[src/rtl/countdown_timer_core_pkg.sv]
// rtl/countdown_timer_core_pkg.sv - shared state encodings, BCD limits and preset clamping
package countdown_timer_core_pkg;

    typedef enum logic [1:0] {
        ST_IDLE  = 2'd0,
        ST_RUN   = 2'd1,
        ST_PAUSE = 2'd2,
        ST_DONE  = 2'd3
    } timer_state_t;

    localparam logic [3:0]  DIGIT_MAX    = 4'd9;
    localparam logic [3:0]  SEC_TENS_MAX = 4'd5;
    localparam logic [15:0] TIME_ZERO    = 16'h0000;
    localparam logic [15:0] TIME_ONE     = 16'h0001;

    function automatic logic [3:0] clamp_digit(input logic [3:0] d, input logic [3:0] lim);
        return (d > lim) ? lim : d;
    endfunction

    // Preset layout {min_tens, min_ones, sec_tens, sec_ones}; out-of-range digits saturate.
    function automatic logic [15:0] clamp_preset(input logic [15:0] p);
        return {clamp_digit(p[15:12], DIGIT_MAX),
                clamp_digit(p[11:8],  DIGIT_MAX),
                clamp_digit(p[7:4],   SEC_TENS_MAX),
                clamp_digit(p[3:0],   DIGIT_MAX)};
    endfunction

endpackage

[src/rtl/countdown_timer_core_bcd_down_digit.sv]
// rtl/countdown_timer_core_bcd_down_digit.sv - one loadable BCD down-counting digit with borrow out
module bcd_down_digit
    import countdown_timer_core_pkg::*;
#(
    parameter logic [3:0] WRAP = DIGIT_MAX
) (
    input  logic       clk,
    input  logic       rst_n,
    input  logic       dec_en,
    input  logic       load,
    input  logic [3:0] load_value,
    output logic [3:0] digit,
    output logic       borrow_out
);

    assign borrow_out = dec_en && (digit == 4'd0);

    always_ff @(posedge clk or negedge rst_n) begin
        if (!rst_n) begin
            digit <= 4'd0;
        end else if (load) begin
            digit <= load_value;
        end else if (dec_en) begin
            digit <= (digit == 4'd0) ? WRAP : digit - 4'd1;
        end
    end

endmodule

[src/rtl/countdown_timer_core.sv]
// rtl/countdown_timer_core.sv - mm:ss BCD countdown engine with run/pause/done control and 1 s prescaler
module countdown_timer_core
    import countdown_timer_core_pkg::*;
#(
    parameter int TICK_DIV = 50000000
) (
    input  logic        clk,
    input  logic        rst_n,
    input  logic        start,
    input  logic        stop,
    input  logic        load,
    input  logic [15:0] preset,
    output logic [3:0]  min_tens,
    output logic [3:0]  min_ones,
    output logic [3:0]  sec_tens,
    output logic [3:0]  sec_ones,
    output logic        running,
    output logic        done,
    output logic        expired
);

    localparam int              CNT_W     = $clog2(TICK_DIV);
    localparam logic [CNT_W-1:0] TICK_LAST = CNT_W'(TICK_DIV - 1);

    timer_state_t     state_q, state_d;
    logic [CNT_W-1:0] prescaler_q;
    logic             running_d, done_d, expired_d;

    logic [3:0]  dig [4];
    logic [4:0]  borrow;
    logic [15:0] value;
    logic [15:0] preset_clamped;
    logic        value_zero;
    logic        tick;
    logic        load_ok;
    logic        start_ok;
    logic        stop_ok;
    logic        reach_zero;

    assign value          = {dig[3], dig[2], dig[1], dig[0]};
    assign preset_clamped = clamp_preset(preset);
    assign value_zero     = (value == TIME_ZERO);
    assign tick           = (state_q == ST_RUN) && (prescaler_q == TICK_LAST);

    assign load_ok    = load && (state_q != ST_RUN);
    assign start_ok   = start && !load && !value_zero &&
                        ((state_q == ST_IDLE) || (state_q == ST_PAUSE));
    assign stop_ok    = stop && (state_q == ST_RUN);
    assign reach_zero = tick && (value == TIME_ONE);

    // A decrement never starts from 00:00, so the seconds digit only sees dec_en when nonzero.
    assign borrow[0] = tick && !value_zero;

    for (genvar i = 0; i < 4; i++) begin : g_digit
        bcd_down_digit #(
            .WRAP((i == 1) ? SEC_TENS_MAX : DIGIT_MAX)
        ) u_digit (
            .clk        (clk),
            .rst_n      (rst_n),
            .dec_en     (borrow[i]),
            .load       (load_ok),
            .load_value (preset_clamped[i*4 +: 4]),
            .digit      (dig[i]),
            .borrow_out (borrow[i+1])
        );
    end

    assign sec_ones = dig[0];
    assign sec_tens = dig[1];
    assign min_ones = dig[2];
    assign min_tens = dig[3];

    always_ff @(posedge clk or negedge rst_n) begin
        if (!rst_n) begin
            state_q <= ST_IDLE;
            running <= 1'b0;
            done    <= 1'b0;
            expired <= 1'b0;
        end else begin
            state_q <= state_d;
            running <= running_d;
            done    <= done_d;
            expired <= expired_d;
        end
    end

    // A tick coinciding with stop still decrements; reaching zero overrides the pause.
    always_comb begin
        state_d = state_q;
        unique case (state_q)
            ST_IDLE, ST_PAUSE: begin
                if (load_ok) begin
                    state_d = ST_IDLE;
                end else if (start_ok) begin
                    state_d = ST_RUN;
                end
            end
            ST_RUN: begin
                if (reach_zero || borrow[4]) begin
                    state_d = ST_DONE;
                end else if (stop_ok) begin
                    state_d = ST_PAUSE;
                end
            end
            ST_DONE: begin
                if (load_ok) begin
                    state_d = ST_IDLE;
                end
            end
            default: state_d = ST_IDLE;
        endcase
    end

    always_comb begin
        running_d = (state_d == ST_RUN);
        done_d    = (state_d == ST_DONE);
        expired_d = (state_d == ST_DONE) && (state_q != ST_DONE);
    end

    // Resume from PAUSE keeps the partial second; a fresh start or load restarts it.
    always_ff @(posedge clk or negedge rst_n) begin
        if (!rst_n) begin
            prescaler_q <= '0;
        end else if (load_ok || (start_ok && (state_q == ST_IDLE))) begin
            prescaler_q <= '0;
        end else if (state_q == ST_RUN) begin
            prescaler_q <= tick ? '0 : prescaler_q + CNT_W'(1);
        end
    end

endmodule

[config.mk]
export PLATFORM = asap7
export DESIGN_NAME = countdown_timer_core
export DESIGN_NICKNAME = d
export VERILOG_FILES = /design/src/rtl/countdown_timer_core_pkg.sv /design/src/rtl/countdown_timer_core_bcd_down_digit.sv /design/src/rtl/countdown_timer_core.sv
export SDC_FILE = /design/constraint.sdc
export NUM_CORES = 1
export LEC_CHECK = 0
export BUFFER_PORTS_ARGS = -buffer_cell BUFx2_ASAP7_75t_R
export CORE_MARGIN = 3
export CORE_UTILIZATION = 30
export CORNER = TC
export DETAILED_ROUTE_END_ITERATION = 12
export GPL_TIMING_DRIVEN = 0
export PLACE_DENSITY = 0.51
export SYNTH_ARGS = -nofsm -noshare
export SYNTH_HDL_FRONTEND = slang
export SYNTH_SLANG_ARGS = --single-unit
export TNS_END_PERCENT = 5
[constraint.sdc]
# times in ps, capacitances in fF
create_clock -name clk -period 370 [get_ports clk]
set_input_delay 18.5 -clock clk [delete_from_list [all_inputs] [get_ports clk]]
set_output_delay 18.5 -clock clk [all_outputs]
set_load 10 [all_outputs]
Word level (Yosys, flattened, before mapping). Index checks and enable logic that the tools add are counted.

Memories kept: 0. Flip-flop bits (word level): 47. Memory bits (writable): 0. Memory bits (read-only): 0. Bits in latches: 0.

Divide/modulo/power cells: 0. Bitwise operators: 0. Add/subtract/negate cells: 5. Eq/ne operators: 9. Multiplexer cells: 25. Multipliers: 0. Magnitude comparators: 4. Shift-type cells: 0. Reductions and logical operators: 31.

Operators with widths (number): $mux 26 (3); $mux 4 (16); $add 26x1->26 const B (1); $eq 26x26->1 const B (1); $eq 16x1->1 const B (1); $logic_not 16->1 (1); $logic_not 4->1 (4); $sub 4x1->4 const B (4); $logic_and 1x1->1 (14); $gt 4x4->1 const B (3); $mux 2 (5); $reduce_bool 2->1 (5); $eq 2x2->1 const B (3); $pmux 2 s3 (1); $eq 2x1->1 const B (2); $gt 4x3->1 const B (1); $logic_or 1x1->1 (3); $logic_not 1->1 (2); $logic_not 2->1 (1); $ne 2x1->1 const B (1); $ne 2x2->1 const B (1); $reduce_or 2->1 (1).

Depth between registers and ports, before layout. Gate-level depths: netlist of run 1.

Word-level depth: 12. Gate-level depth with buffers: 8.

Cells and area by module. Synthesis of run 1 repeated with hierarchy kept, for this count alone.

Cell total of the unflattened synthesis: 327. Area, all modules: 44.790 µm².

By module, submodules not included: countdown_timer_core (sequential area each 11.751 µm², times used 1, area an instance 29.641 µm², cells each 218); bcd_down_digit (g_digit[0].u_digit ...) (sequential area each 1.516 µm², times used 3, area an instance 3.893 µm², cells each 28); bcd_down_digit (g_digit[1].u_digit) (sequential area each 1.516 µm², times used 1, area an instance 3.470 µm², cells each 25).

Worst setup path after synthesis of run 1. No wires, ideal clock.

Kind: register to register. From: register prescaler_q[20]. To: register g_digit[0].u_digit.digit[2]. Setup slack: 41.0 ps. Period minus slack after synthesis: 329.0 ps. Arrival: 309.9 ps. Required time: 350.9 ps. Cell stages (with the launch flop): 9. Path through: DFFASRHQNx1 > OR4x1 > NOR2x1 > AND3x1 > BUFx3 > AND3x1 > BUFx3 > AND5x2 > OA31x2.

Longest elaborated chain between the ends: 4.

RTL lines: start, declared (RTL line countdown_timer_core.sv:26) `logic [CNT_W-1:0] prescaler_q;`; start signal, assigned (RTL line countdown_timer_core.sv:127) `prescaler_q <= tick ? '0 : prescaler_q + CNT_W'(1);`; $eq 26x26->1 (RTL line countdown_timer_core.sv:43) `assign tick = (state_q == ST_RUN) && (prescaler_q == TICK_LAST);`; $logic_and 1x1->1 (RTL line countdown_timer_core.sv:43); $logic_and 1x1->1 (RTL line countdown_timer_core.sv:52) `assign borrow[0] = tick && !value_zero;`; $reduce_bool 2->1 (no line); end signal, assigned (RTL line countdown_timer_core_bcd_down_digit.sv:22) `digit <= load_value;`; end signal, assigned (RTL line countdown_timer_core_bcd_down_digit.sv:24) `digit <= (digit == 4'd0) ? WRAP : digit - 4'd1;`; end, declared (RTL line countdown_timer_core_bcd_down_digit.sv:12) `output logic [3:0] digit,`.

No other way between the ends. A chain may end at the register's enable or synchronous reset.

Final worst setup path of run 1.
From: register prescaler_q[0]. To: register g_digit[0].u_digit.digit[2].

The elaborated chain is that of the path after synthesis.

==> flow_results.xml, run 1 <==
<?xml version="1.0" encoding="UTF-8"?>
<metrics>
  <group name="yosys">
    <metric name="synth_sequential_area_ratio" unit="%">40.45</metric>
    <metric name="cell_accounting_for_the_most_synthesized_area" unit="">DFFASRHQNx1_ASAP7_75t_R</metric>
    <metric name="postSynthAreaPerCell" unit="um^2">0.1376</metric>
    <metric name="postSynthRegisterBits" unit="">47</metric>
    <metric name="ys.warnings.count" unit="">1</metric>
    <metric name="synth.cell_area" unit="um^2">44.05</metric>
    <metric name="netlist_top_cells_area" unit="">DFFASRHQNx1_ASAP7_75t_R 40%, OR3x1_ASAP7_75t_R 4.6%, INVx1_ASAP7_75t_R 4.4%, AND2x2_ASAP7_75t_R 4.2%, AND3x1_ASAP7_75t_R 3.6%</metric>
    <metric name="synthCells" unit="">320</metric>
    <metric name="post-synth-top-area-fraction" unit="%">40.45</metric>
    <metric name="synth_cell_type_count" unit="">38</metric>
  </group>
  <group name="grt">
    <metric name="grt_usage" unit="%">3.883</metric>
    <metric name="grt_first_pass_wirelength" unit="mm">1.631</metric>
    <metric name="via_count_of_the_first_global_routing_pass" unit="">3151</metric>
    <metric name="largest_net_degree_at_the_start_of_global_routing" unit="">48</metric>
    <metric name="grt_overflow" unit="">0</metric>
  </group>
  <group name="power_and_ir_drop">
    <metric name="p_comb_share" unit="%">46.6</metric>
    <metric name="power.net_switching" unit="W">0.0002188</metric>
    <metric name="clock_network_fraction_of_design_power" unit="%">18.6</metric>
    <metric name="p_int" unit="W">0.0002553</metric>
    <metric name="p_leak" unit="nW">37.11</metric>
    <metric name="sequentialPowerShare" unit="%">34.8</metric>
    <metric name="power.switching_fraction" unit="%">46.14</metric>
    <metric name="max-vdd-ir-drop" unit="V">0.001938</metric>
    <metric name="power_total" unit="W">0.0004742</metric>
    <metric name="p_per_area" unit="nW/um^2">8888</metric>
  </group>
  <group name="cells_and_area">
    <metric name="seqCellArea" unit="um^2">17.82</metric>
    <metric name="share_of_final_layout_standard_cells_stronger_than_drive_strength_1" unit="%">34.19</metric>
    <metric name="layout-area-overhead-vs-synth" unit="%">21.12</metric>
    <metric name="multi_input_area" unit="um^2">23.21</metric>
    <metric name="final.fill_count" unit="">761</metric>
    <metric name="antenna_cells" unit="">0</metric>
    <metric name="fin_area" unit="um^2">53.35</metric>
    <metric name="nNetsFinal" unit="">447</metric>
  </group>
  <group name="setup_path">
    <metric name="crit_path_end_kind" unit="">register</metric>
    <metric name="critical_path.max_fanout" unit="">7</metric>
    <metric name="worst_ep_arrival_time" unit="ps">401</metric>
    <metric name="required" unit="ps">413</metric>
    <metric name="timing.critical_path.from_type" unit="">register</metric>
    <metric name="worstSetupPathType" unit="">register to register</metric>
  </group>
  <group name="floorplan">
    <metric name="dieWidth" unit="um">18.12</metric>
    <metric name="io_pins" unit="">40</metric>
    <metric name="die_h" unit="um">18.12</metric>
    <metric name="floorplan.initialDensity" unit="%">31.50</metric>
    <metric name="floorplan.rows" unit="">43</metric>
    <metric name="die_area" unit="um^2">328.2</metric>
    <metric name="floorplan.core_area" unit="um^2">139.8</metric>
  </group>
  <group name="route">
    <metric name="detail_route.iter0.violations" unit="">55</metric>
    <metric name="detail_route.wirelength" unit="mm">1.032</metric>
    <metric name="drt_first_pass_iters" unit="">4</metric>
    <metric name="via_count" unit="">3364</metric>
    <metric name="ant_nets" unit="">0</metric>
    <metric name="drc" unit="">0</metric>
    <metric name="wire_per_inst" unit="um">2.012</metric>
    <metric name="viasPerCell" unit="">6.558</metric>
  </group>
  <group name="timing">
    <metric name="period_needed" unit="ps">357.3</metric>
    <metric name="setup_viol" unit="">0</metric>
    <metric name="max-slew-margin-rel" unit="%">31.61</metric>
    <metric name="timing.fmax" unit="MHz">2799</metric>
    <metric name="fin_skew" unit="ps">4.155</metric>
    <metric name="setup_slack_after_layout" unit="ps">12.68</metric>
    <metric name="hold_viol" unit="">18</metric>
    <metric name="grt_setup_unrepaired" unit="">no</metric>
    <metric name="worstMarginPinSlew" unit="ps">218.9</metric>
    <metric name="min_period_over_period" unit="%">96.57</metric>
    <metric name="final.setup.tns" unit="ps">0</metric>
    <metric name="final-max-slew-violation-count" unit="">0</metric>
    <metric name="hold_ws" unit="ps">-10.04</metric>
  </group>
  <group name="outcome">
    <metric name="run_status" unit="">finished, violations left</metric>
    <metric name="violations" unit="">negative hold slack</metric>
  </group>
  <group name="clock_network">
    <metric name="htree_levels" unit="">2</metric>
    <metric name="cts.sink_count" unit="">47</metric>
    <metric name="postCtsSetupRepairBufs" unit="">0</metric>
    <metric name="cts_buffers" unit="">5</metric>
    <metric name="cts_tree" unit="">built</metric>
    <metric name="clockRootBuffer" unit="">BUFx4_ASAP7_75t_R</metric>
    <metric name="cts-root-to-sink-buffers" unit="">2</metric>
    <metric name="clk_pin_slew" unit="ps">28</metric>
    <metric name="clk-insertion-delay-late" unit="ps">59</metric>
  </group>
  <group name="placed_design">
    <metric name="hpwlAfterDp" unit="um">799.4</metric>
    <metric name="placedInstanceArea" unit="um^2">51.41</metric>
    <metric name="globalplace.congestion" unit="">0.5311</metric>
    <metric name="placement.io_buffers" unit="">39</metric>
    <metric name="place_worst_setup_slack" unit="ps">17.07</metric>
  </group>
  <group name="flow_run">
    <metric name="max-cap-violations" unit="">0</metric>
  </group>
  <group name="hold_path">
    <metric name="worst_hold_class" unit="">input pin to asynchronous set/reset pin</metric>
  </group>
</metrics>
-- worst max-delay path, stage by stage, from the launching register on --
cell and delay, ps:
DFFASRHQNx1_ASAP7_75t_R 81, OR4x1_ASAP7_75t_R 60, NOR3x1_ASAP7_75t_R 31, AND3x4_ASAP7_75t_R 40, AND3x1_ASAP7_75t_R 26, BUFx3_ASAP7_75t_R 26
AND5x2_ASAP7_75t_R 46, OA31x2_ASAP7_75t_R 28
-- synth_stat cells, drive strengths merged --
library cell,count
NAND3,2
OR3,24
OR4,15
AND4,14
TIEHI,1
OA21,13
DFFASRHQN,47
BUF,13
OR2,4
OA211,11
AND3,20
AND2,22
AND5,2
OR5,6
OAI21,11
AO32,4
XOR2,7
INV,44
OA31,1
NOR2,11
NOR3,4
AOI211,3
AOI21,5
XNOR2,7
OA22,2
NAND2,10
AO221,1
AO31,1
AO21,15
-- path summary, 6_finish.rpt --
check,startpoint,endpoint,slack (ps),cells after the start
min reg2reg,g_digit[3].u_digit.digit[2],g_digit[3].u_digit.digit[2],69,1
max in group asynchronous,rst_n,prescaler_q[11],330,1
max reg2reg,prescaler_q[0],g_digit[0].u_digit.digit[2],13,7
min in group clk,preset[15],g_digit[3].u_digit.digit[0],3,4
min,rst_n,g_digit[3].u_digit.digit[3],-10,1
max,prescaler_q[0],g_digit[0].u_digit.digit[2],13,7
-- registers in the layout, summed over array words and instances, names as in the netlist --
register,flops
running,1
g_digit.u_digit.digit,16
prescaler_q,26
state_q,2
expired,1
done,1
-- metrics by stage --
stage | cells | util [%]
after floorplan | 366 | -
after global placement | 491 | 36.77
after detailed placement | 491 | 36.77
after CTS | 511 | 38.01
after global routing | 513 | 38.16
final | 513 | 38.16
-- power by group through the flow --
stage                     logic [W]  clock network (W)  registers, W
final                      0.000221          0.0000884      0.000165
after global routing       0.000232          0.0000954      0.000167
after CTS                  0.000223          0.0000914      0.000164
after detailed placement   0.000219                  0      0.000168
after global placement     0.000219                  0      0.000168
after floorplan            0.000177                  0      0.000164
-- layer usage --
layer | share of wire [%] | track usage, % | wire (um)
M5 | 6.5 | 1.923 | 67
M2 | 43 | 8.973 | 442
M4 | 6.1 | 1.130 | 63
M6 | 0 | 0 | 0
M7 | 0 | 0 | 0
M3 | 44 | 6.991 | 459
-- cells by family (layout without fill, tap and decap cells) --
| group | Yosys count | after routing | share of synthesized area [%] |
|---|---|---|---|
| and+or+nand+nor | 134 | 134 | 29.99 |
| AOI/OAI and AO/OA | 67 | 67 | 17.41 |
| buffers and inverters | 57 | 118 | 6.885 |
| DFF | 47 | 47 | 40.45 |
| xor gates and xnor gates | 14 | 14 | 5.164 |
| other | 1 | 47 | 0.09930 |
-- area by class of cell --
| type | count | area share [%] |
|---|---|---|
| sequential | 47 | 33.40 |
| timing repair buffer | 53 | 7.242 |
| clock inverter | 1 | 0.1913 |
| multi-input combinational | 215 | 43.51 |
| inverter | 44 | 3.608 |
| tie | 47 | 3.854 |
| clock buffer | 7 | 1.421 |
| buffer | 13 | 2.077 |
| tap | 86 | 4.701 |
-- cells in the final DEF, fill, tap and decap left out, types with 3 or more instances in the layout --
master	netlist	routed
TIEHIx1_ASAP7_75t_R	1	47
INVx1_ASAP7_75t_R	44	44
OR4x1_ASAP7_75t_R	15	15
BUFx3_ASAP7_75t_R	6	6
BUFx4_ASAP7_75t_R	0	5
AND2x2_ASAP7_75t_R	21	21
DFFASRHQNx1_ASAP7_75t_R	47	47
BUFx2_ASAP7_75t_R	6	60
XOR2x2_ASAP7_75t_R	7	7
AOI21x1_ASAP7_75t_R	5	5
AND3x1_ASAP7_75t_R	18	18
OA211x2_ASAP7_75t_R	11	11
OR3x1_ASAP7_75t_R	23	23
OR2x2_ASAP7_75t_R	4	4
OA21x2_ASAP7_75t_R	13	13
AO32x1_ASAP7_75t_R	4	4
NOR3x1_ASAP7_75t_R	4	4
OAI21x1_ASAP7_75t_R	11	11
AOI211x1_ASAP7_75t_R	3	3
XNOR2x2_ASAP7_75t_R	5	5
NOR2x1_ASAP7_75t_R	11	11
AO21x1_ASAP7_75t_R	15	15
OR5x1_ASAP7_75t_R	6	6
AND4x1_ASAP7_75t_R	13	13
NAND2x1_ASAP7_75t_R	10	9
-- timing repair --
item                                   CTS  global route
resized for setup                        0             1
endpoints found under the hold margin   11             2
hold buffers                            12             2
setup endpoints to repair                0             1
(Power assumes the default switching activity.)
==> run 2: changes to the inputs <==
--- a/config.mk
+++ b/config.mk
@@ -11,6 +11,7 @@
 export CORNER = TC
 export DETAILED_ROUTE_END_ITERATION = 12
 export GPL_TIMING_DRIVEN = 0
+export MAX_ROUTING_LAYER = M5
 export PLACE_DENSITY = 0.51
 export SYNTH_ARGS = -nofsm -noshare
 export SYNTH_HDL_FRONTEND = slang
==> run 2 against run 1 <==
Compared with the run above:
- the run still ends with negative hold slack unresolved
- critical path depth unchanged
- flip-flop and latch count is the same
- final cell count unchanged
- via count decreased by 0.62%
- register-to-register slack about the same
- total power about the same
- fmax is 0.10% higher
- sequential share of layout area unchanged
- worst setup slack improved by 0.37 ps
- design area unchanged
- non-clock buffer count stayed put
- core utilization unchanged
==> flow_results.xml, run 2 (synthesized netlist as in run 1, its figures left out) <==
<?xml version="1.0" encoding="UTF-8"?>
<metrics>
  <group name="outcome">
    <metric name="run_status" unit="">finished, violations left</metric>
    <metric name="violations" unit="">negative hold slack</metric>
  </group>
  <group name="route">
    <metric name="viasPerCell" unit="">6.517</metric>
    <metric name="ant_nets" unit="">0</metric>
    <metric name="wire_per_inst" unit="um">2.016</metric>
    <metric name="detail_route.iter0.violations" unit="">66</metric>
    <metric name="via_count" unit="">3343</metric>
    <metric name="drc" unit="">0</metric>
    <metric name="drt_first_pass_iters" unit="">4</metric>
    <metric name="detail_route.wirelength" unit="mm">1.034</metric>
  </group>
  <group name="clock_network">
    <metric name="cts.sink_count" unit="">47</metric>
    <metric name="cts_tree" unit="">built</metric>
    <metric name="clockRootBuffer" unit="">BUFx4_ASAP7_75t_R</metric>
    <metric name="htree_levels" unit="">2</metric>
    <metric name="clk_pin_slew" unit="ps">28</metric>
    <metric name="cts_buffers" unit="">5</metric>
    <metric name="cts-root-to-sink-buffers" unit="">2</metric>
    <metric name="clk-insertion-delay-late" unit="ps">59</metric>
  </group>
  <group name="floorplan">
    <metric name="floorplan.initialDensity" unit="%">31.50</metric>
    <metric name="die_h" unit="um">18.12</metric>
    <metric name="dieWidth" unit="um">18.12</metric>
    <metric name="io_pins" unit="">40</metric>
    <metric name="floorplan.core_area" unit="um^2">139.8</metric>
    <metric name="die_area" unit="um^2">328.2</metric>
    <metric name="floorplan.rows" unit="">43</metric>
  </group>
  <group name="timing">
    <metric name="timing.fmax" unit="MHz">2802</metric>
    <metric name="max-slew-margin-rel" unit="%">30.00</metric>
    <metric name="min_period_over_period" unit="%">96.47</metric>
    <metric name="worstMarginPinSlew" unit="ps">224.0</metric>
    <metric name="fin_skew" unit="ps">4.642</metric>
    <metric name="hold_ws" unit="ps">-9.085</metric>
    <metric name="final.setup.tns" unit="ps">0</metric>
    <metric name="hold_viol" unit="">13</metric>
    <metric name="final-max-slew-violation-count" unit="">0</metric>
    <metric name="period_needed" unit="ps">356.9</metric>
    <metric name="grt_setup_unrepaired" unit="">no</metric>
    <metric name="setup_viol" unit="">0</metric>
  </group>
  <group name="power_and_ir_drop">
    <metric name="max-vdd-ir-drop" unit="V">0.001927</metric>
    <metric name="power.switching_fraction" unit="%">46.14</metric>
    <metric name="power.net_switching" unit="W">0.0002188</metric>
    <metric name="p_per_area" unit="nW/um^2">8889</metric>
    <metric name="p_leak" unit="nW">37.11</metric>
    <metric name="clock_network_fraction_of_design_power" unit="%">18.7</metric>
    <metric name="p_comb_share" unit="%">46.6</metric>
    <metric name="p_int" unit="W">0.0002553</metric>
    <metric name="sequentialPowerShare" unit="%">34.8</metric>
  </group>
  <group name="setup_path">
    <metric name="required" unit="ps">414</metric>
    <metric name="critical_path.max_fanout" unit="">7</metric>
    <metric name="timing.critical_path.from_type" unit="">register</metric>
    <metric name="cp_top_family" unit="">simple AND/OR/NAND/NOR gates</metric>
    <metric name="worst_r2r_startpoint" unit="">prescaler_q[0]</metric>
    <metric name="cpPeakStageDelay" unit="ps">81</metric>
    <metric name="critPathBufInv" unit="">1</metric>
    <metric name="worst_ep_arrival_time" unit="ps">400</metric>
    <metric name="timing.critical_path.cells" unit="">OR4x1 &gt; NOR3x1 &gt; AND3x4 &gt; AND3x1 &gt; BUFx3 &gt; AND5x2 &gt; OA31x2</metric>
    <metric name="crit_path_end_kind" unit="">register</metric>
    <metric name="critical_path.startpoint" unit="">prescaler_q[0]</metric>
    <metric name="critPathSlowestCell" unit="">DFFASRHQNx1_ASAP7_75t_R</metric>
    <metric name="worstSetupPathType" unit="">register to register</metric>
  </group>
  <group name="placed_design">
    <metric name="hpwlAfterDp" unit="um">799.4</metric>
    <metric name="placement.io_buffers" unit="">39</metric>
    <metric name="globalplace.congestion" unit="">0.5858</metric>
  </group>
  <group name="grt">
    <metric name="grt_first_pass_wirelength" unit="mm">1.638</metric>
    <metric name="via_count_of_the_first_global_routing_pass" unit="">3133</metric>
    <metric name="grt_use_m3" unit="%">7.183</metric>
    <metric name="global_route.peak_usage_layer" unit="">M2</metric>
    <metric name="grt_overflow" unit="">0</metric>
    <metric name="largest_net_degree_at_the_start_of_global_routing" unit="">48</metric>
    <metric name="groute.layer.m2.usage" unit="%">8.941</metric>
    <metric name="m4_usage" unit="%">1.130</metric>
    <metric name="grt_usage" unit="%">5.067</metric>
  </group>
  <group name="cells_and_area">
    <metric name="final.fill_count" unit="">761</metric>
    <metric name="nNetsFinal" unit="">447</metric>
    <metric name="layout-area-overhead-vs-synth" unit="%">21.12</metric>
    <metric name="final_common_cell" unit="">BUFx2_ASAP7_75t_R</metric>
    <metric name="number_of_flip_flops_under_the_largest_register_name" unit="">26</metric>
    <metric name="antenna_cells" unit="">0</metric>
    <metric name="final_util" unit="%">38.16</metric>
    <metric name="largest-register" unit="">prescaler_q</metric>
    <metric name="most-common-layout-cells" unit="">60 x BUFx2_ASAP7_75t_R, 47 x DFFASRHQNx1_ASAP7_75t_R, 47 x TIEHIx1_ASAP7_75t_R</metric>
    <metric name="reg_top3" unit="">prescaler_q (26), g_digit.u_digit.digit (16), state_q (2)</metric>
    <metric name="share_of_final_layout_standard_cells_stronger_than_drive_strength_1" unit="%">34.19</metric>
  </group>
  <group name="flow_run">
    <metric name="max-cap-violations" unit="">0</metric>
  </group>
  <group name="hold_path">
    <metric name="worst_hold_class" unit="">input pin to asynchronous set/reset pin</metric>
  </group>
</metrics>
-- run 2: cell type report --
type,instances,area (um^2),area share [%]
Tap cell,86,2.508,4.701
Timing Repair Buffer,53,3.864,7.242
Clock inverter,1,0.1021,0.1913
Buffer,13,1.108,2.077
Tie cell,47,2.056,3.854
Clock buffer,7,0.7582,1.421
Inverter,44,1.925,3.608
Sequential cell,47,17.82,33.40
Multi-Input combinational cell,215,23.21,43.51
-- run 2: per-stage QoR --
stage	std cells	total power, W	area [um^2]	setup WS (ps)
2_1_floorplan	366	0.0003409	46.06	41.04
3_3_place_gp	491	0.0003869	51.41	15.54
3_5_place_dp	491	0.0003875	51.41	16.98
4_1_cts	511	0.0004786	53.14	10.88
5_1_grt	513	0.0004949	53.35	1.909
6_report	513	0.0004742	53.35	13.05
-- run 2: worst reg2reg max path: stages (launching register included) --
cell and delay, ps:
DFFASRHQNx1_ASAP7_75t_R 81, OR4x1_ASAP7_75t_R 61, NOR3x1_ASAP7_75t_R 31, AND3x4_ASAP7_75t_R 40, AND3x1_ASAP7_75t_R 27, BUFx3_ASAP7_75t_R 26, AND5x2_ASAP7_75t_R 48, OA31x2_ASAP7_75t_R 29
-- run 2: timing repair --
action                                 CTS  global route
setup buffers                            0             0
hold buffers                            12             2
gates resized for setup                  0             1
setup endpoints to repair                0             1
endpoints found under the hold margin   11             2
-- run 2: power groups by stage --
| stage | combinational (W) | clock [W] | sequential, W |
|---|---|---|---|
| final | 0.000221 | 0.0000885 | 0.000165 |
| after global routing | 0.000232 | 0.0000955 | 0.000167 |
| after CTS | 0.000223 | 0.0000914 | 0.000164 |
| after detailed placement | 0.000219 | 0 | 0.000168 |
| after global placement | 0.000219 | 0 | 0.000168 |
| after floorplan | 0.000177 | 0 | 0.000164 |
-- run 2: routing by layer --
metal	share of wire (%)	routed length [um]
M7	0	0
M6	0	0
M5	6.0	62
M4	5.9	61
M3	45	468
M2	43	441
-- run 2: worst paths after layout --
kind	end	slack [ps]	cells past startpoint
setup reg to reg	g_digit[0].u_digit.digit[2]	13	7
setup / recovery	g_digit[0].u_digit.digit[2]	13	7
hold reg to reg	g_digit[3].u_digit.digit[2]	70	1
hold / removal	g_digit[3].u_digit.digit[3]	-9	1
max in group asynchronous	done	327	1
min in group clk	g_digit[3].u_digit.digit[0]	3	4
